**config.mk**
```make
export PLATFORM = asap7
export DESIGN_NAME = id_ex_stage_reg
export DESIGN_NICKNAME = d
export VERILOG_FILES = /design/src/rtl/id_ex_stage_reg.sv
export SDC_FILE = /design/constraint.sdc
export NUM_CORES = 1
export LEC_CHECK = 0
export ABC_AREA = 1
export BUFFER_PORTS_ARGS = -buffer_cell BUFx3_ASAP7_75t_R
export CAP_MARGIN = 20
export CORE_ASPECT_RATIO = 1.5
export CORE_MARGIN = 0.5
export CORE_UTILIZATION = 40
export CORNER = TC
export DETAILED_ROUTE_END_ITERATION = 7
export HOLD_SLACK_MARGIN = 8.0
export PLACE_DENSITY = 0.68
export SLEW_MARGIN = 40
export SYNTH_ARGS = -nofsm -noshare
export SYNTH_HDL_FRONTEND = slang
export SYNTH_SLANG_ARGS = --single-unit
```
**constraint.sdc**
```tcl
# times in ps, capacitances in fF
create_clock -name clk -period 250 [get_ports clk]
set_input_delay 37.5 -clock clk [delete_from_list [all_inputs] [get_ports clk]]
set_output_delay 37.5 -clock clk [all_outputs]
set_load 1 [all_outputs]
```
**src/rtl/id_ex_stage_reg.sv**
```systemverilog
`default_nettype none
// ============================================================================
// Module   : id_ex_stage_reg
// Brief    : Decode-to-execute pipeline register with freeze, flush and valid.
// Revision : 1.0 - initial release
// ============================================================================
module id_ex_stage_reg #(
   parameter int WORD_WIDTH = 32,
   parameter int REG_ADDR_W = 4
) (
   input  logic                  clk,
   input  logic                  rst,
   input  logic                  flush,
   input  logic                  freeze,
   input  logic                  valid_in,
   input  logic [3:0]            execute_command_in,
   input  logic                  mem_read_in,
   input  logic                  mem_write_in,
   input  logic                  wb_enable_in,
   input  logic                  branch_taken_in,
   input  logic                  status_write_enable_in,
   input  logic                  immediate_in,
   input  logic [WORD_WIDTH-1:0] pc_in,
   input  logic [WORD_WIDTH-1:0] val_rn_in,
   input  logic [WORD_WIDTH-1:0] val_rm_in,
   input  logic [11:0]           shift_operand_in,
   input  logic [23:0]           signed_imm_24_in,
   input  logic [REG_ADDR_W-1:0] dest_in,
   input  logic [REG_ADDR_W-1:0] src1_in,
   input  logic [REG_ADDR_W-1:0] src2_in,
   input  logic [3:0]            status_in,
   output logic                  valid_out,
   output logic [3:0]            execute_command_out,
   output logic                  mem_read_out,
   output logic                  mem_write_out,
   output logic                  wb_enable_out,
   output logic                  branch_taken_out,
   output logic                  status_write_enable_out,
   output logic                  immediate_out,
   output logic [WORD_WIDTH-1:0] pc_out,
   output logic [WORD_WIDTH-1:0] val_rn_out,
   output logic [WORD_WIDTH-1:0] val_rm_out,
   output logic [11:0]           shift_operand_out,
   output logic [23:0]           signed_imm_24_out,
   output logic [REG_ADDR_W-1:0] dest_out,
   output logic [REG_ADDR_W-1:0] src1_out,
   output logic [REG_ADDR_W-1:0] src2_out,
   output logic [3:0]            status_out
);

   logic                  valid_d,        valid_q;
   logic [3:0]            exe_cmd_d,      exe_cmd_q;
   logic                  mem_read_d,     mem_read_q;
   logic                  mem_write_d,    mem_write_q;
   logic                  wb_enable_d,    wb_enable_q;
   logic                  branch_taken_d, branch_taken_q;
   logic                  status_we_d,    status_we_q;
   logic                  immediate_d,    immediate_q;
   logic [WORD_WIDTH-1:0] pc_d,           pc_q;
   logic [WORD_WIDTH-1:0] val_rn_d,       val_rn_q;
   logic [WORD_WIDTH-1:0] val_rm_d,       val_rm_q;
   logic [11:0]           shift_op_d,     shift_op_q;
   logic [23:0]           simm24_d,       simm24_q;
   logic [REG_ADDR_W-1:0] dest_d,         dest_q;
   logic [REG_ADDR_W-1:0] src1_d,         src1_q;
   logic [REG_ADDR_W-1:0] src2_d,         src2_q;
   logic [3:0]            status_d,       status_q;

   // Side effects are gated by slot validity; a flush clears validity outright.
   logic side_ok;
   assign side_ok = valid_in & ~flush;

   always_comb begin
      valid_d        = valid_q;
      exe_cmd_d      = exe_cmd_q;
      mem_read_d     = mem_read_q;
      mem_write_d    = mem_write_q;
      wb_enable_d    = wb_enable_q;
      branch_taken_d = branch_taken_q;
      status_we_d    = status_we_q;
      immediate_d    = immediate_q;
      pc_d           = pc_q;
      val_rn_d       = val_rn_q;
      val_rm_d       = val_rm_q;
      shift_op_d     = shift_op_q;
      simm24_d       = simm24_q;
      dest_d         = dest_q;
      src1_d         = src1_q;
      src2_d         = src2_q;
      status_d       = status_q;

      if (flush || !freeze) begin
         valid_d        = side_ok;
         exe_cmd_d      = flush ? 4'b0000 : execute_command_in;
         mem_read_d     = mem_read_in & side_ok;
         mem_write_d    = mem_write_in & side_ok;
         wb_enable_d    = wb_enable_in & side_ok;
         branch_taken_d = branch_taken_in & side_ok;
         status_we_d    = status_write_enable_in & side_ok;
         immediate_d    = immediate_in;
         pc_d           = pc_in;
         val_rn_d       = val_rn_in;
         val_rm_d       = val_rm_in;
         shift_op_d     = shift_operand_in;
         simm24_d       = signed_imm_24_in;
         dest_d         = dest_in;
         src1_d         = src1_in;
         src2_d         = src2_in;
         status_d       = status_in;
      end
   end

   always_ff @(posedge clk or negedge rst) begin
      if (!rst) begin
         valid_q        <= 1'b0;
         exe_cmd_q      <= 4'b0000;
         mem_read_q     <= 1'b0;
         mem_write_q    <= 1'b0;
         wb_enable_q    <= 1'b0;
         branch_taken_q <= 1'b0;
         status_we_q    <= 1'b0;
         immediate_q    <= 1'b0;
         pc_q           <= '0;
         val_rn_q       <= '0;
         val_rm_q       <= '0;
         shift_op_q     <= '0;
         simm24_q       <= '0;
         dest_q         <= '0;
         src1_q         <= '0;
         src2_q         <= '0;
         status_q       <= '0;
      end else begin
         valid_q        <= valid_d;
         exe_cmd_q      <= exe_cmd_d;
         mem_read_q     <= mem_read_d;
         mem_write_q    <= mem_write_d;
         wb_enable_q    <= wb_enable_d;
         branch_taken_q <= branch_taken_d;
         status_we_q    <= status_we_d;
         immediate_q    <= immediate_d;
         pc_q           <= pc_d;
         val_rn_q       <= val_rn_d;
         val_rm_q       <= val_rm_d;
         shift_op_q     <= shift_op_d;
         simm24_q       <= simm24_d;
         dest_q         <= dest_d;
         src1_q         <= src1_d;
         src2_q         <= src2_d;
         status_q       <= status_d;
      end
   end

   assign valid_out               = valid_q;
   assign execute_command_out     = exe_cmd_q;
   assign mem_read_out            = mem_read_q;
   assign mem_write_out           = mem_write_q;
   assign wb_enable_out           = wb_enable_q;
   assign branch_taken_out        = branch_taken_q;
   assign status_write_enable_out = status_we_q;
   assign immediate_out           = immediate_q;
   assign pc_out                  = pc_q;
   assign val_rn_out              = val_rn_q;
   assign val_rm_out              = val_rm_q;
   assign shift_operand_out       = shift_op_q;
   assign signed_imm_24_out       = simm24_q;
   assign dest_out                = dest_q;
   assign src1_out                = src1_q;
   assign src2_out                = src2_q;
   assign status_out              = status_q;

endmodule
`default_nettype wire

```
**asap7_excerpts/config.mk**
```make
# From asap7/config.mk (excerpt)
# The design's config.mk overrides what is set with ?=.
export DONT_USE_CELLS          = *x1p*_ASAP7* *xp*_ASAP7*
export DONT_USE_CELLS          += SDF* ICG*
export IO_PLACER_H             ?= M4
export IO_PLACER_V             ?= M5
export PLACE_DENSITY ?= 0.60
export MIN_ROUTING_LAYER       ?= M2
export MIN_CLK_ROUTING_LAYER   ?= M4
export MAX_ROUTING_LAYER       ?= M7
```
**asap7_excerpts/tech.lef**
```lef
# From asap7/lef/asap7_tech_1x_201209.lef (excerpt)
LAYER M2
  TYPE ROUTING ;
  DIRECTION HORIZONTAL ;
  WIDTH 0.018 ;
  PITCH 0.045 0.036 ;
END M2
LAYER M3
  TYPE ROUTING ;
  DIRECTION VERTICAL ;
  PITCH 0.036 ;
  WIDTH 0.018 ;
END M3
LAYER M4
  TYPE ROUTING ;
  DIRECTION HORIZONTAL ;
  PITCH 0.048 ;
  WIDTH 0.024 ;
END M4
LAYER M5
  TYPE ROUTING ;
  DIRECTION VERTICAL ;
  PITCH 0.048 ;
  WIDTH 0.024 ;
END M5
LAYER M6
  TYPE ROUTING ;
  DIRECTION HORIZONTAL ;
  PITCH 0.064 ;
  WIDTH 0.032 ;
END M6
LAYER M7
  TYPE ROUTING ;
  DIRECTION VERTICAL ;
  PITCH 0.064 ;
  WIDTH 0.032 ;
  TYPE ROUTING ;
  DIRECTION VERTICAL ;
END M7
# From asap7/lef/asap7sc7p5t_28_R_1x_220121a.lef (excerpt)
SITE asap7sc7p5t
  CLASS CORE ;
  SIZE 0.054 BY 0.270 ;
END asap7sc7p5t
```
**asap7_excerpts/setRC.tcl**
```tcl
# From asap7/setRC.tcl (excerpt)
# Resistance in kohm and capacitance in fF, per um of wire. Final timing uses extracted values instead.
set_layer_rc -layer M2 -resistance 4.62311E-02 -capacitance 1.84542E-01
set_layer_rc -layer M3 -resistance 3.63251E-02 -capacitance 1.53955E-01
set_layer_rc -layer M4 -resistance 2.03083E-02 -capacitance 1.89434E-01
set_layer_rc -layer M5 -resistance 1.93005E-02 -capacitance 1.71593E-01
set_layer_rc -layer M6 -resistance 1.18619E-02 -capacitance 1.76146E-01
set_layer_rc -layer M7 -resistance 1.25311E-02 -capacitance 1.47030E-01
set_wire_rc -signal -resistance 3.23151E-02 -capacitance 1.73323E-01
set_wire_rc -clock -resistance 5.13971E-02 -capacitance 1.44549E-01
```
**asap7_excerpts/cells.lib**
```liberty
/* Parts of the Liberty data used for synthesis and timing (excerpt, values as in the source). It
   holds, for a selection of cell families, the type with the most total area after synthesis of the
   first run. Some cells of the worst setup path after synthesis of the first run are included. Some
   of that path's arcs have their delay table, with only the index points near the path's slews and
   loads. All files have the units and conditions of the first. Other cells, attributes and tables
   are omitted. */
/* asap7/lib/NLDM/asap7sc7p5t_INVBUF_RVT_TT_nldm_220122.lib.gz */
library (asap7sc7p5t_INVBUF_RVT_TT_nldm_211120) {
  delay_model : table_lookup;
  capacitive_load_unit (1,ff);
  leakage_power_unit : "1pW";
  time_unit : "1ps";
  voltage_unit : "1V";
  nom_temperature : 25;
  nom_voltage : 0.7;
  operating_conditions (PVT_0P7V_25C) {
    process : 1;
    temperature : 25;
    voltage : 0.7;
  }
  lu_table_template (delay_template_7x7_x1) {
    variable_1 : input_net_transition;
    variable_2 : total_output_net_capacitance;
  }
  cell (BUFx2_ASAP7_75t_R) {
    area : 0.0729;
    leakage_power () {
      value : 136.426;
    }
    pin (Y) {
      direction : output;
      function : "A";
    }
    pin (A) {
      direction : input;
      capacitance : 0.534279;
    }
  }
  cell (BUFx3_ASAP7_75t_R) {
    area : 0.08748;
    pin (Y) {
      direction : output;
      function : "A";
      timing () {
        related_pin : "A";
        timing_sense : positive_unate;
        timing_type : combinational;
        cell_fall (delay_template_7x7_x1) {
          index_1 ("5, 10");
          index_2 ("5.76, 11.52");
          values ( \
            "22.6254, 29.2754", \
            "24.3236, 30.9962" \
          );
        }
      }
    }
    pin (A) {
      direction : input;
      capacitance : 0.62959;
    }
  }
  cell (BUFx4f_ASAP7_75t_R) {
    area : 0.11664;
    pin (Y) {
      direction : output;
      function : "A";
      timing () {
        related_pin : "A";
        timing_sense : positive_unate;
        timing_type : combinational;
        cell_fall (delay_template_7x7_x1) {
          index_1 ("10, 20");
          index_2 ("5.76, 11.52");
          values ( \
            "22.2991, 27.5197", \
            "25.9408, 31.1485" \
          );
        }
      }
    }
    pin (A) {
      direction : input;
      capacitance : 1.00419;
    }
  }
  cell (BUFx6f_ASAP7_75t_R) {
    area : 0.1458;
    pin (Y) {
      direction : output;
      function : "A";
      timing () {
        related_pin : "A";
        timing_sense : positive_unate;
        timing_type : combinational;
        cell_fall (delay_template_7x7_x1) {
          index_1 ("10, 20, 40");
          index_2 ("5.76, 11.52, 23.04");
          values ( \
            "19.9362, 23.7036, 30.4251", \
            "23.4789, 27.2467, 33.9522", \
            "29.6023, 33.501, 40.2615" \
          );
        }
      }
    }
    pin (A) {
      direction : input;
      capacitance : 1.20287;
    }
  }
  cell (INVx1_ASAP7_75t_R) {
    area : 0.04374;
    leakage_power () {
      value : 51.1588;
    }
    pin (Y) {
      direction : output;
      function : "!A";
    }
    pin (A) {
      direction : input;
      capacitance : 0.619928;
    }
  }
  cell (INVx4_ASAP7_75t_R) {
    area : 0.08748;
    pin (Y) {
      direction : output;
      function : "!A";
      timing () {
        related_pin : "A";
        timing_sense : negative_unate;
        timing_type : combinational;
        cell_rise (delay_template_7x7_x1) {
          index_1 ("10, 20");
          index_2 ("5.76, 11.52");
          values ( \
            "11.3026, 17.0486", \
            "14.9496, 20.9625" \
          );
        }
      }
    }
    pin (A) {
      direction : input;
      capacitance : 2.33645;
    }
  }
}
/* asap7/lib/NLDM/asap7sc7p5t_OA_RVT_TT_nldm_211120.lib.gz */
library (asap7sc7p5t_OA_RVT_TT_nldm_211120) {
  lu_table_template (delay_template_7x7_x1) {
    variable_1 : input_net_transition;
    variable_2 : total_output_net_capacitance;
  }
  cell (OAI21x1_ASAP7_75t_R) {
    area : 0.11664;
    leakage_power () {
      value : 140.085;
    }
    pin (Y) {
      direction : output;
      function : "(!A1 * !A2) + (!B)";
      timing () {
        related_pin : "A2";
        timing_sense : negative_unate;
        timing_type : combinational;
        cell_rise (delay_template_7x7_x1) {
          index_1 ("10, 20, 40");
          index_2 ("0.72, 1.44");
          values ( \
            "11.6909, 14.5349", \
            "14.1583, 17.2087", \
            "17.7709, 21.4119" \
          );
        }
      }
    }
    pin (A1) {
      direction : input;
      capacitance : 1.1124;
    }
    pin (A2) {
      direction : input;
      capacitance : 0.952497;
    }
    pin (B) {
      direction : input;
      capacitance : 1.25069;
    }
  }
}
/* asap7/lib/NLDM/asap7sc7p5t_SEQ_RVT_TT_nldm_220123.lib */
library (asap7sc7p5t_SEQ_RVT_TT_nldm_220123) {
  cell (DFFASRHQNx1_ASAP7_75t_R) {
    area : 0.37908;
    leakage_power () {
      value : 288.555;
    }
    pin (QN) {
      direction : output;
      function : "IQN";
    }
    pin (CLK) {
      direction : input;
      capacitance : 0.462899;
    }
    pin (D) {
      direction : input;
      capacitance : 0.561679;
    }
    pin (RESETN) {
      direction : input;
      capacitance : 0.73979;
    }
    pin (SETN) {
      direction : input;
      capacitance : 1.07945;
    }
    ff (IQN,IQNN) {
      clear : "!SETN";
      clocked_on : "CLK";
      next_state : "!D";
      preset : "!RESETN";
    }
  }
}
/* asap7/lib/NLDM/asap7sc7p5t_SIMPLE_RVT_TT_nldm_211120.lib.gz */
library (asap7sc7p5t_SIMPLE_RVT_TT_nldm_211120) {
  lu_table_template (delay_template_7x7_x1) {
    variable_1 : input_net_transition;
    variable_2 : total_output_net_capacitance;
  }
  cell (NAND2x2_ASAP7_75t_R) {
    area : 0.1458;
    pin (Y) {
      direction : output;
      function : "(!A) + (!B)";
      timing () {
        related_pin : "B";
        timing_sense : negative_unate;
        timing_type : combinational;
        cell_fall (delay_template_7x7_x1) {
          index_1 ("20, 40");
          index_2 ("2.88, 5.76, 11.52");
          values ( \
            "13.2746, 17.8812, 26.0806", \
            "17.0663, 23.338, 32.9277" \
          );
        }
      }
    }
    pin (A) {
      direction : input;
      capacitance : 1.92205;
    }
    pin (B) {
      direction : input;
      capacitance : 2.03952;
    }
  }
  cell (NAND3x1_ASAP7_75t_R) {
    area : 0.16038;
    leakage_power () {
      value : 116.986;
    }
    pin (Y) {
      direction : output;
      function : "(!A) + (!B) + (!C)";
    }
    pin (A) {
      direction : input;
      capacitance : 1.29358;
    }
    pin (B) {
      direction : input;
      capacitance : 1.26033;
    }
    pin (C) {
      direction : input;
      capacitance : 1.208;
    }
  }
}
```
[Word-level counts from Yosys, hierarchy flattened]
Cells that the tools add are included.
Operators by class
  multiplexer cells: 1
  bitwise gates (word level): 7
  reduce and logical (&&, ||, !) cells: 2
Operators by type and width (number)
  $and A1 B1 Y1: 6
  $mux W4: 1
  $logic_not A1 Y1: 1
  $logic_or A1 B1 Y1: 1
  $not A1 Y1: 1
Word-level totals
  flip-flop bits (word level): 159
  bits of input ports: 163
  output and inout port bits: 159
  word-level logic and storage cells: 27

[Depth between registers and ports, before layout]
Gate-level depths: netlist of the first run.
  word-level depth: 3
  mapped depth: 6
  gate-level depth less buffers: 3

[Least setup slack after synthesis of the first run]
Ideal clock, no wire load.
  path type: input to register
  start point: input port flush
  end point: register pc_q[0] (netlist: pc_out[0])
  library setup time: 26.9 ps
  data arrival time: 165.5 ps
  required time: 223.1 ps
  slack: 57.5 ps
  stages: 6
  buffers on the path: 3
  cell sequence: BUFx3 INVx4 NAND2x2 BUFx6f BUFx4f OAI21x1
Between the ends
  longest elaborated chain between the ends: 1
Ends and longest elaborated chain
  start, declared: line 13  | input logic flush,
  $logic_or A1 B1 Y1: line 92  | if (flush || !freeze) begin
  end signal, assigned: line 141  | pc_q <= pc_d;
  end, declared: line 59  | logic [WORD_WIDTH-1:0] pc_d, pc_q;
No other way between the ends.
A chain may end at the register's enable or synchronous reset.

[Worst setup path in the final report of the first run]
  start point: register status_q[2] (netlist: status_out[2])
  end point: output port status_out[2]
RTL lines
  start, declared: line 67  | logic [3:0] status_d, status_q;
  start signal, assigned: line 149  | status_q <= status_d;
  end, declared: line 48  | output logic [3:0] status_out
No word-level cell between the ends.

[The excerpt's cells in the synthesized netlist of the first run]
Cells by type
  DFFASRHQNx1: number 159, area 60.274 um^2
  OAI21x1: number 304, area 35.459 um^2
  INVx1: number 168, area 7.348 um^2
  BUFx2: number 34, area 2.479 um^2
  NAND3x1: number 5, area 0.802 um^2
  BUFx4f: number 6, area 0.700 um^2
  BUFx3: number 6, area 0.525 um^2
  BUFx6f: number 2, area 0.292 um^2
  NAND2x2: number 1, area 0.146 um^2
  INVx4: number 1, area 0.087 um^2
  other types (6): number 11, area 1.152 um^2
  all cells: number 697, area 109.263 um^2

[Cell delays on the worst setup path before layout of the first run]
Ideal clock, no wire load.
Start of the path
  path type: input to register
  arrival at the input port: 37.5 ps
Arcs
  BUFx3: arc A -> Y, edges fall -> fall, input transition 0.0 ps, fanout 7, load capacitance 6.10 fF, cell delay 21.3 ps
  INVx4: arc A -> Y, edges fall -> rise, input transition 18.2 ps, fanout 7, load capacitance 9.33 fF, cell delay 18.0 ps
  NAND2x2: arc B -> Y, edges rise -> fall, input transition 24.2 ps, fanout 10, load capacitance 6.01 fF, cell delay 19.4 ps
  BUFx6f: arc A -> Y, edges fall -> fall, input transition 24.9 ps, fanout 10, load capacitance 9.94 fF, cell delay 27.7 ps
  BUFx4f: arc A -> Y, edges fall -> fall, input transition 16.2 ps, fanout 10, load capacitance 9.52 fF, cell delay 28.0 ps
  OAI21x1: arc A2 -> Y, edges fall -> rise, input transition 20.6 ps, fanout 1, load capacitance 0.56 fF, cell delay 13.6 ps
At the end point
  data arrival time: 165.5 ps
  required time: 223.1 ps
  slack: 57.5 ps

==> qor.txt, run 1 <==
Core region area: 269 um^2
Yosys warning count: 1
TNS Setup: 0 ps
Starting DRC count in detailed routing: 170
Gr usage total: 0.114
Placed cells: 1300
FF+latch count, synth: 159
Reg2reg setup slack: 100 ps
Synth area leaders: DFFASRHQNx1, OAI21x1, INVx1, BUFx2, NAND3x1
Initial Utilization: 0.407
Via count: 10400
Multi-input logic area: 37.3 um^2
Drt via density: 5.72
Final RePlAce weighted congestion: 0.555
FF-to-FF End: mem_read_out
R2R cell count: 5
Clock Tree Buf Depth: 2
Drt drc: 0
Clock Pin Slew Worst Setup and Hold Paths: 16 ps
Area growth syn-to-layout: 73.2%
CTS tree: done
CTS root buffer: BUFx4
Number of max-cap violations: 0
Top_reg_cell synth: DFFASRHQNx1
FF-to-FF Start: mem_read_out
Post-route antenna net violation count: 0
Die Y: 21.2 um
Global-route wire length before repair: 4.49 mm
Diode count: 0
Boundary pin count: 322
Fin. Hold Viols: 0
Highest clock rate: 4400 MHz
Global route total overflow: 0
Post-Syn Area per Cell: 0.157 um^2
Netlist cell types: 16
Htree depth: 4
Row count: 74
Peak supply drop: 4620 uV
Area share of the largest cell type after synthesis: 0.552
Peak fanout along the critical path: 2
Final period utilization: 0.909
Status: finished clean
Critical Path Start: status_out[2]
Critical path required time: 213 ps
Final setup vio count: 0
Mapped Area: 109 um^2
Pleak: 137 nW
Hold Crit Endpoint: shift_operand_out[9]
Die W: 14.5 um
RSZ-0062 raised after global routing: no
Proportion of layout cells with a drive suffix above 1: 0.522
Final slew viol count: 0
PortBufs: 321
Most frequent cell after synthesis: OAI21x1
Async set or reset register ratio after synthesis: 1.00
Post-synthesis sequential area ratio: 0.552
Largest net degree at the start of global routing: 44
Post-synth top cells: OAI21x1, INVx1, DFFASRHQNx1
Cells after Synth: 697
DRT Pass-1 Iters: 4
WL/cell: 1.68 um
Post-layout min period: 227 ps
Num CTS Buffers: 17
Max transition margin: 0.660
HP Start: shift_operand_in[9]
Hold path cells: 6
Slew of the pin with the lowest slew margin: 109 ps
Hold Crit Class: primary input to register
Fill cell count: 1238
DP Wirelength: 2.01 mm
Routed WL: 3.06 mm
Vias in the first global route: 9254
Crit path kind: register to output port
Seq. cell area: 60.3 um^2
Worst-Skew Late Latency: 85 ps
WP data arrival: 190 ps
Post-Layout Cell Count: 1826
Post-synth top area cell: DFFASRHQNx1
Die area: 308 um^2
Layout net count: 1829
Clock sink count: 159
Final Skew: 0 ps
CP Launch Type: register
Critical path capture point type: output port
Pwr/cell area: 10200 mW/mm^2
==> registers in the layout, summed over array words and instances, names as in the netlist, 4 cells and up <==
signal               cells
status_out               4
val_rm_out              32
signed_imm_24_out       24
execute_command_out      4
shift_operand_out       12
src2_out                 4
dest_out                 4
pc_out                  32
src1_out                 4
val_rn_out              32
==> layout make-up <==
| cell class | instances | area share |
|---|---|---|
| Inverter | 170 | 0.0398 |
| Tie cell | 159 | 0.0368 |
| Clock buffer | 29 | 0.0270 |
| Sequential cell | 159 | 0.319 |
| Tap cell | 148 | 0.0228 |
| Multi-Input combinational cell | 317 | 0.197 |
| Timing Repair Buffer | 842 | 0.357 |
| Clock inverter | 2 | 0.000848 |
==> cell usage in the layout, fill, tap and decap left out, drive strengths merged <==
cell and instances:
BUF 871, DFFASRHQN 159, INV 172, NAND2 3, NAND3 5, NOR2 1, OAI21 304, OAI22 4
TIEHI 159
==> stage by stage <==
stage	setup slack, ps	util	instance area, um^2	total power, mW	hold slack [ps]
2_1_floorplan	57.5	-	116	0.914	16.3
3_3_place_gp	41.9	0.550	148	1.12	52.1
3_5_place_dp	39.7	0.550	148	1.12	52.5
4_1_cts	18.2	0.642	173	1.88	-38.5
5_1_grt	12.0	0.704	189	2.00	7.80
6_report	22.8	0.704	189	1.94	14.0
==> per-layer routing <==
layer / global-route usage / up-vias / routed length (um)
M7: 0 / - / 0
M6: 0 / 0 / 0
M5: 0.0533 / 0 / 169
M4: 0.0360 / 208 / 265
M3: 0.245 / 658 / 1700
M2: 0.225 / 5602 / 934
M1: - / 3976 / -
==> worst max path at each step <==
stage / end / slack [ps] / cells past startpoint
2_1_floorplan: pc_out[0] / 58 / 6
3_3_place_gp: val_rn_out[17] / 42 / 5
3_5_place_dp: val_rn_out[24] / 40 / 5
4_1_cts: val_rn_out[0] / 18 / 2
5_1_grt: pc_out[29] / 12 / 2
6_report: status_out[2] / 23 / 2
==> what timing repair did <==
| action | 4_1_cts | 5_1_grt |
|---|---|---|
| endpoints found under the hold margin | 205 | 74 |
| setup buffers | 0 | 0 |
| resized for setup | 0 | 0 |
| hold buffers | 267 | 228 |
==> logic make-up after synthesis <==
kind of cell           synth area share
buffers and inverters             0.107
AND/OR/NAND/NOR                  0.0111
flip-flops                        0.552
AO/OA/AOI/OAI                     0.330
other                          0.000400
==> critical path, stage by stage (launching register included) <==
cell and delay [ps]:
DFFASRHQNx1 69, INVx1 16, BUFx3 19
==> report_power, final <==
part	leakage (nW)	switching, mW	internal (mW)	total, mW
sequential	27.8	0.0509	0.660	0.711
clock	7.56	0.273	0.412	0.685
combinational	102	0.251	0.292	0.543
Note: power is estimated with default switching activity, not from simulation.
==> inputs of run 2 (changes only) <==
CORE_UTILIZATION = 39   (was 40)
PLACE_DENSITY = 0.66   (was 0.68)
==> qor.txt, run 2 (synthesis results as in run 1) <==
Die area: 315 um^2 (was 308 um^2)
Final RePlAce weighted congestion: 0.558 (was 0.555)
Clock Tree Buf Depth: 2 (unchanged)
Crit path kind: register to output port (unchanged)
Clock sink count: 159 (unchanged)
FF-to-FF End: wb_enable_out (was mem_read_out)
Fin. Hold Viols: 0 (unchanged)
RSZ-0062 raised after global routing: no (unchanged)
Max transition margin: 0.475 (was 0.660)
Die Y: 21.5 um (was 21.2 um)
Htree depth: 4 (unchanged)
CTS root buffer: BUFx4 (unchanged)
Area growth syn-to-layout: 74.0% (was 73.2%)
FF-to-FF Start: wb_enable_out (was mem_read_out)
Vias in the first global route: 9139 (was 9254)
Most common cell after layout, fill and taps aside: BUFx2 (unchanged)
Layout net count: 1839 (was 1829)
Starting DRC count in detailed routing: 117 (was 170)
Global-route wire length before repair: 4.40 mm (was 4.49 mm)
Final Skew: 0 ps (unchanged)
WL/cell: 1.63 um (was 1.68 um)
Global route total overflow: 0 (unchanged)
Multi-input logic area: 37.3 um^2 (unchanged)
CP delay by family, top: flip-flops (unchanged)
Seq. cell area: 60.3 um^2 (unchanged)
Peak fanout along the critical path: 2 (unchanged)
CP max stage delay: 65 ps (was 69 ps)
Boundary pin count: 322 (unchanged)
PortBufs: 321 (unchanged)
Hold Crit Endpoint: val_rm_out[21] (was shift_operand_out[9])
# resized after CTS: 0 (unchanged)
Reg2reg setup slack: 114 ps (was 100 ps)
WP data arrival: 190 ps (about the same)
Drt drc: 0 (unchanged)
Routed WL: 3.00 mm (was 3.06 mm)
Post-CTS setup repair buffer count: 0 (unchanged)
Row count: 75 (was 74)
Final setup vio count: 0 (unchanged)
Proportion of layout cells with a drive suffix above 1: 0.525 (was 0.522)
CTS Hold Bufs: 268 (was 267)
CP Launch Type: register (unchanged)
Post-layout min period: 228 ps (was 227 ps)
Post-route antenna net violation count: 0 (unchanged)
TNS Setup: 0 ps (unchanged)
Final period utilization: 0.912 (was 0.909)
DP Wirelength: 1.97 mm (was 2.01 mm)
Buf/Inv on CP: 2 (unchanged)
Most frequent cells in the layout: BUFx2, BUFx3, OAI21x1 (unchanged)
Diode count: 0 (unchanged)
Via count: 10400 (about the same)
Highest clock rate: 4390 MHz (was 4400 MHz)
Pleak: 138 nW (was 137 nW)
Gr usage total: 0.111 (was 0.114)
Slowest stage cell, crit path: DFFASRHQNx1 (unchanged)
Largest net degree at the start of global routing: 62 (was 44)
Final slew viol count: 0 (unchanged)
Hold Crit Class: primary input to register (unchanged)
Worst-Skew Late Latency: 85 ps (about the same)
R2R cell count: 4 (was 5)
Pwr/cell area: 10200 mW/mm^2 (about the same)
Fill cell count: 1362 (was 1238)
Critical path required time: 213 ps (about the same)
Slew of the pin with the lowest slew margin: 168 ps (was 109 ps)
Fin Hold WS: 14.5 ps (was 14.0 ps)
Number of max-cap violations: 0 (unchanged)
DRT Pass-1 Iters: 4 (unchanged)
CTS tree: done (unchanged)
Drt via density: 5.64 (was 5.72)
Die W: 14.7 um (was 14.5 um)
Peak supply drop: 4130 uV (was 4620 uV)
Num CTS Buffers: 17 (unchanged)
Clock Pin Slew Worst Setup and Hold Paths: 17 ps (was 16 ps)
Core region area: 276 um^2 (was 269 um^2)
Critical path capture point type: output port (unchanged)
Status: finished clean (unchanged)
Cell Chain, Critical Path: INVx1 > BUFx3 (unchanged)
HP Start: val_rm_in[21] (was shift_operand_in[9])
Hold path cells: 6 (unchanged)
Initial Utilization: 0.397 (was 0.407)
run 2: cell types whose count changed in the layout (fill, tap and decap cells not counted), sizes merged:
cell,previous run,this run
INV,172,177
BUF,871,877
run 2: tightest hold or removal path: stages:
cell and delay, ps:
BUFx2 15, BUFx3 16, BUFx2 18, OAI21x1 6, BUFx2 16, OAI21x1 7
run 2: worst max path at each step:
stage,start,cells after the start,to
final,pc_out[29],2,pc_out[29]
after global routing,signed_imm_24_out[2],2,signed_imm_24_out[2]
after CTS,src2_out[3],2,src2_out[3]
after detailed placement,freeze,5,signed_imm_24_out[5]
after global placement,freeze,5,val_rn_out[3]
after floorplan,flush,6,pc_out[0]
run 2: through the flow:
stage           util  worst slack (ps)  std cells  power, mW  cell area [um^2]
2_1_floorplan      -              57.5        855      0.914               116
3_3_place_gp   0.537              40.7       1301       1.12               148
3_5_place_dp   0.537              40.0       1301       1.12               148
4_1_cts        0.627              17.3       1601       1.88               173
5_1_grt        0.690              10.7       1839       2.01               190
6_report       0.690              22.0       1839       1.94               190
run 2: power by group:
| group | switching, mW | leakage, nW | internal, mW | total, mW |
|---|---|---|---|---|
| Clock | 0.292 | 7.59 | 0.398 | 0.690 |
| Combinational | 0.249 | 103 | 0.295 | 0.544 |
| Sequential | 0.0509 | 27.8 | 0.659 | 0.710 |
run 2: area by class of cell:
| class | count | area share |
|---|---|---|
| clock buffers | 25 | 0.0250 |
| clock inverters | 7 | 0.00291 |
| inverters | 170 | 0.0396 |
| multi-input cells | 317 | 0.196 |
| flip-flops and latches | 159 | 0.317 |
| well taps | 150 | 0.0230 |
| tie cells | 159 | 0.0366 |
| repair buffers | 852 | 0.360 |
run 2: per-layer routing:
metal | wire, um | global-route usage | vias up
M4 | 283 | 0.0378 | 212
M3 | 1610 | 0.229 | 658
M2 | 920 | 0.222 | 5506
M7 | 0 | 0 | -
M5 | 180 | 0.0553 | 4
M1 | - | - | 3997
M6 | 0 | 0 | 0
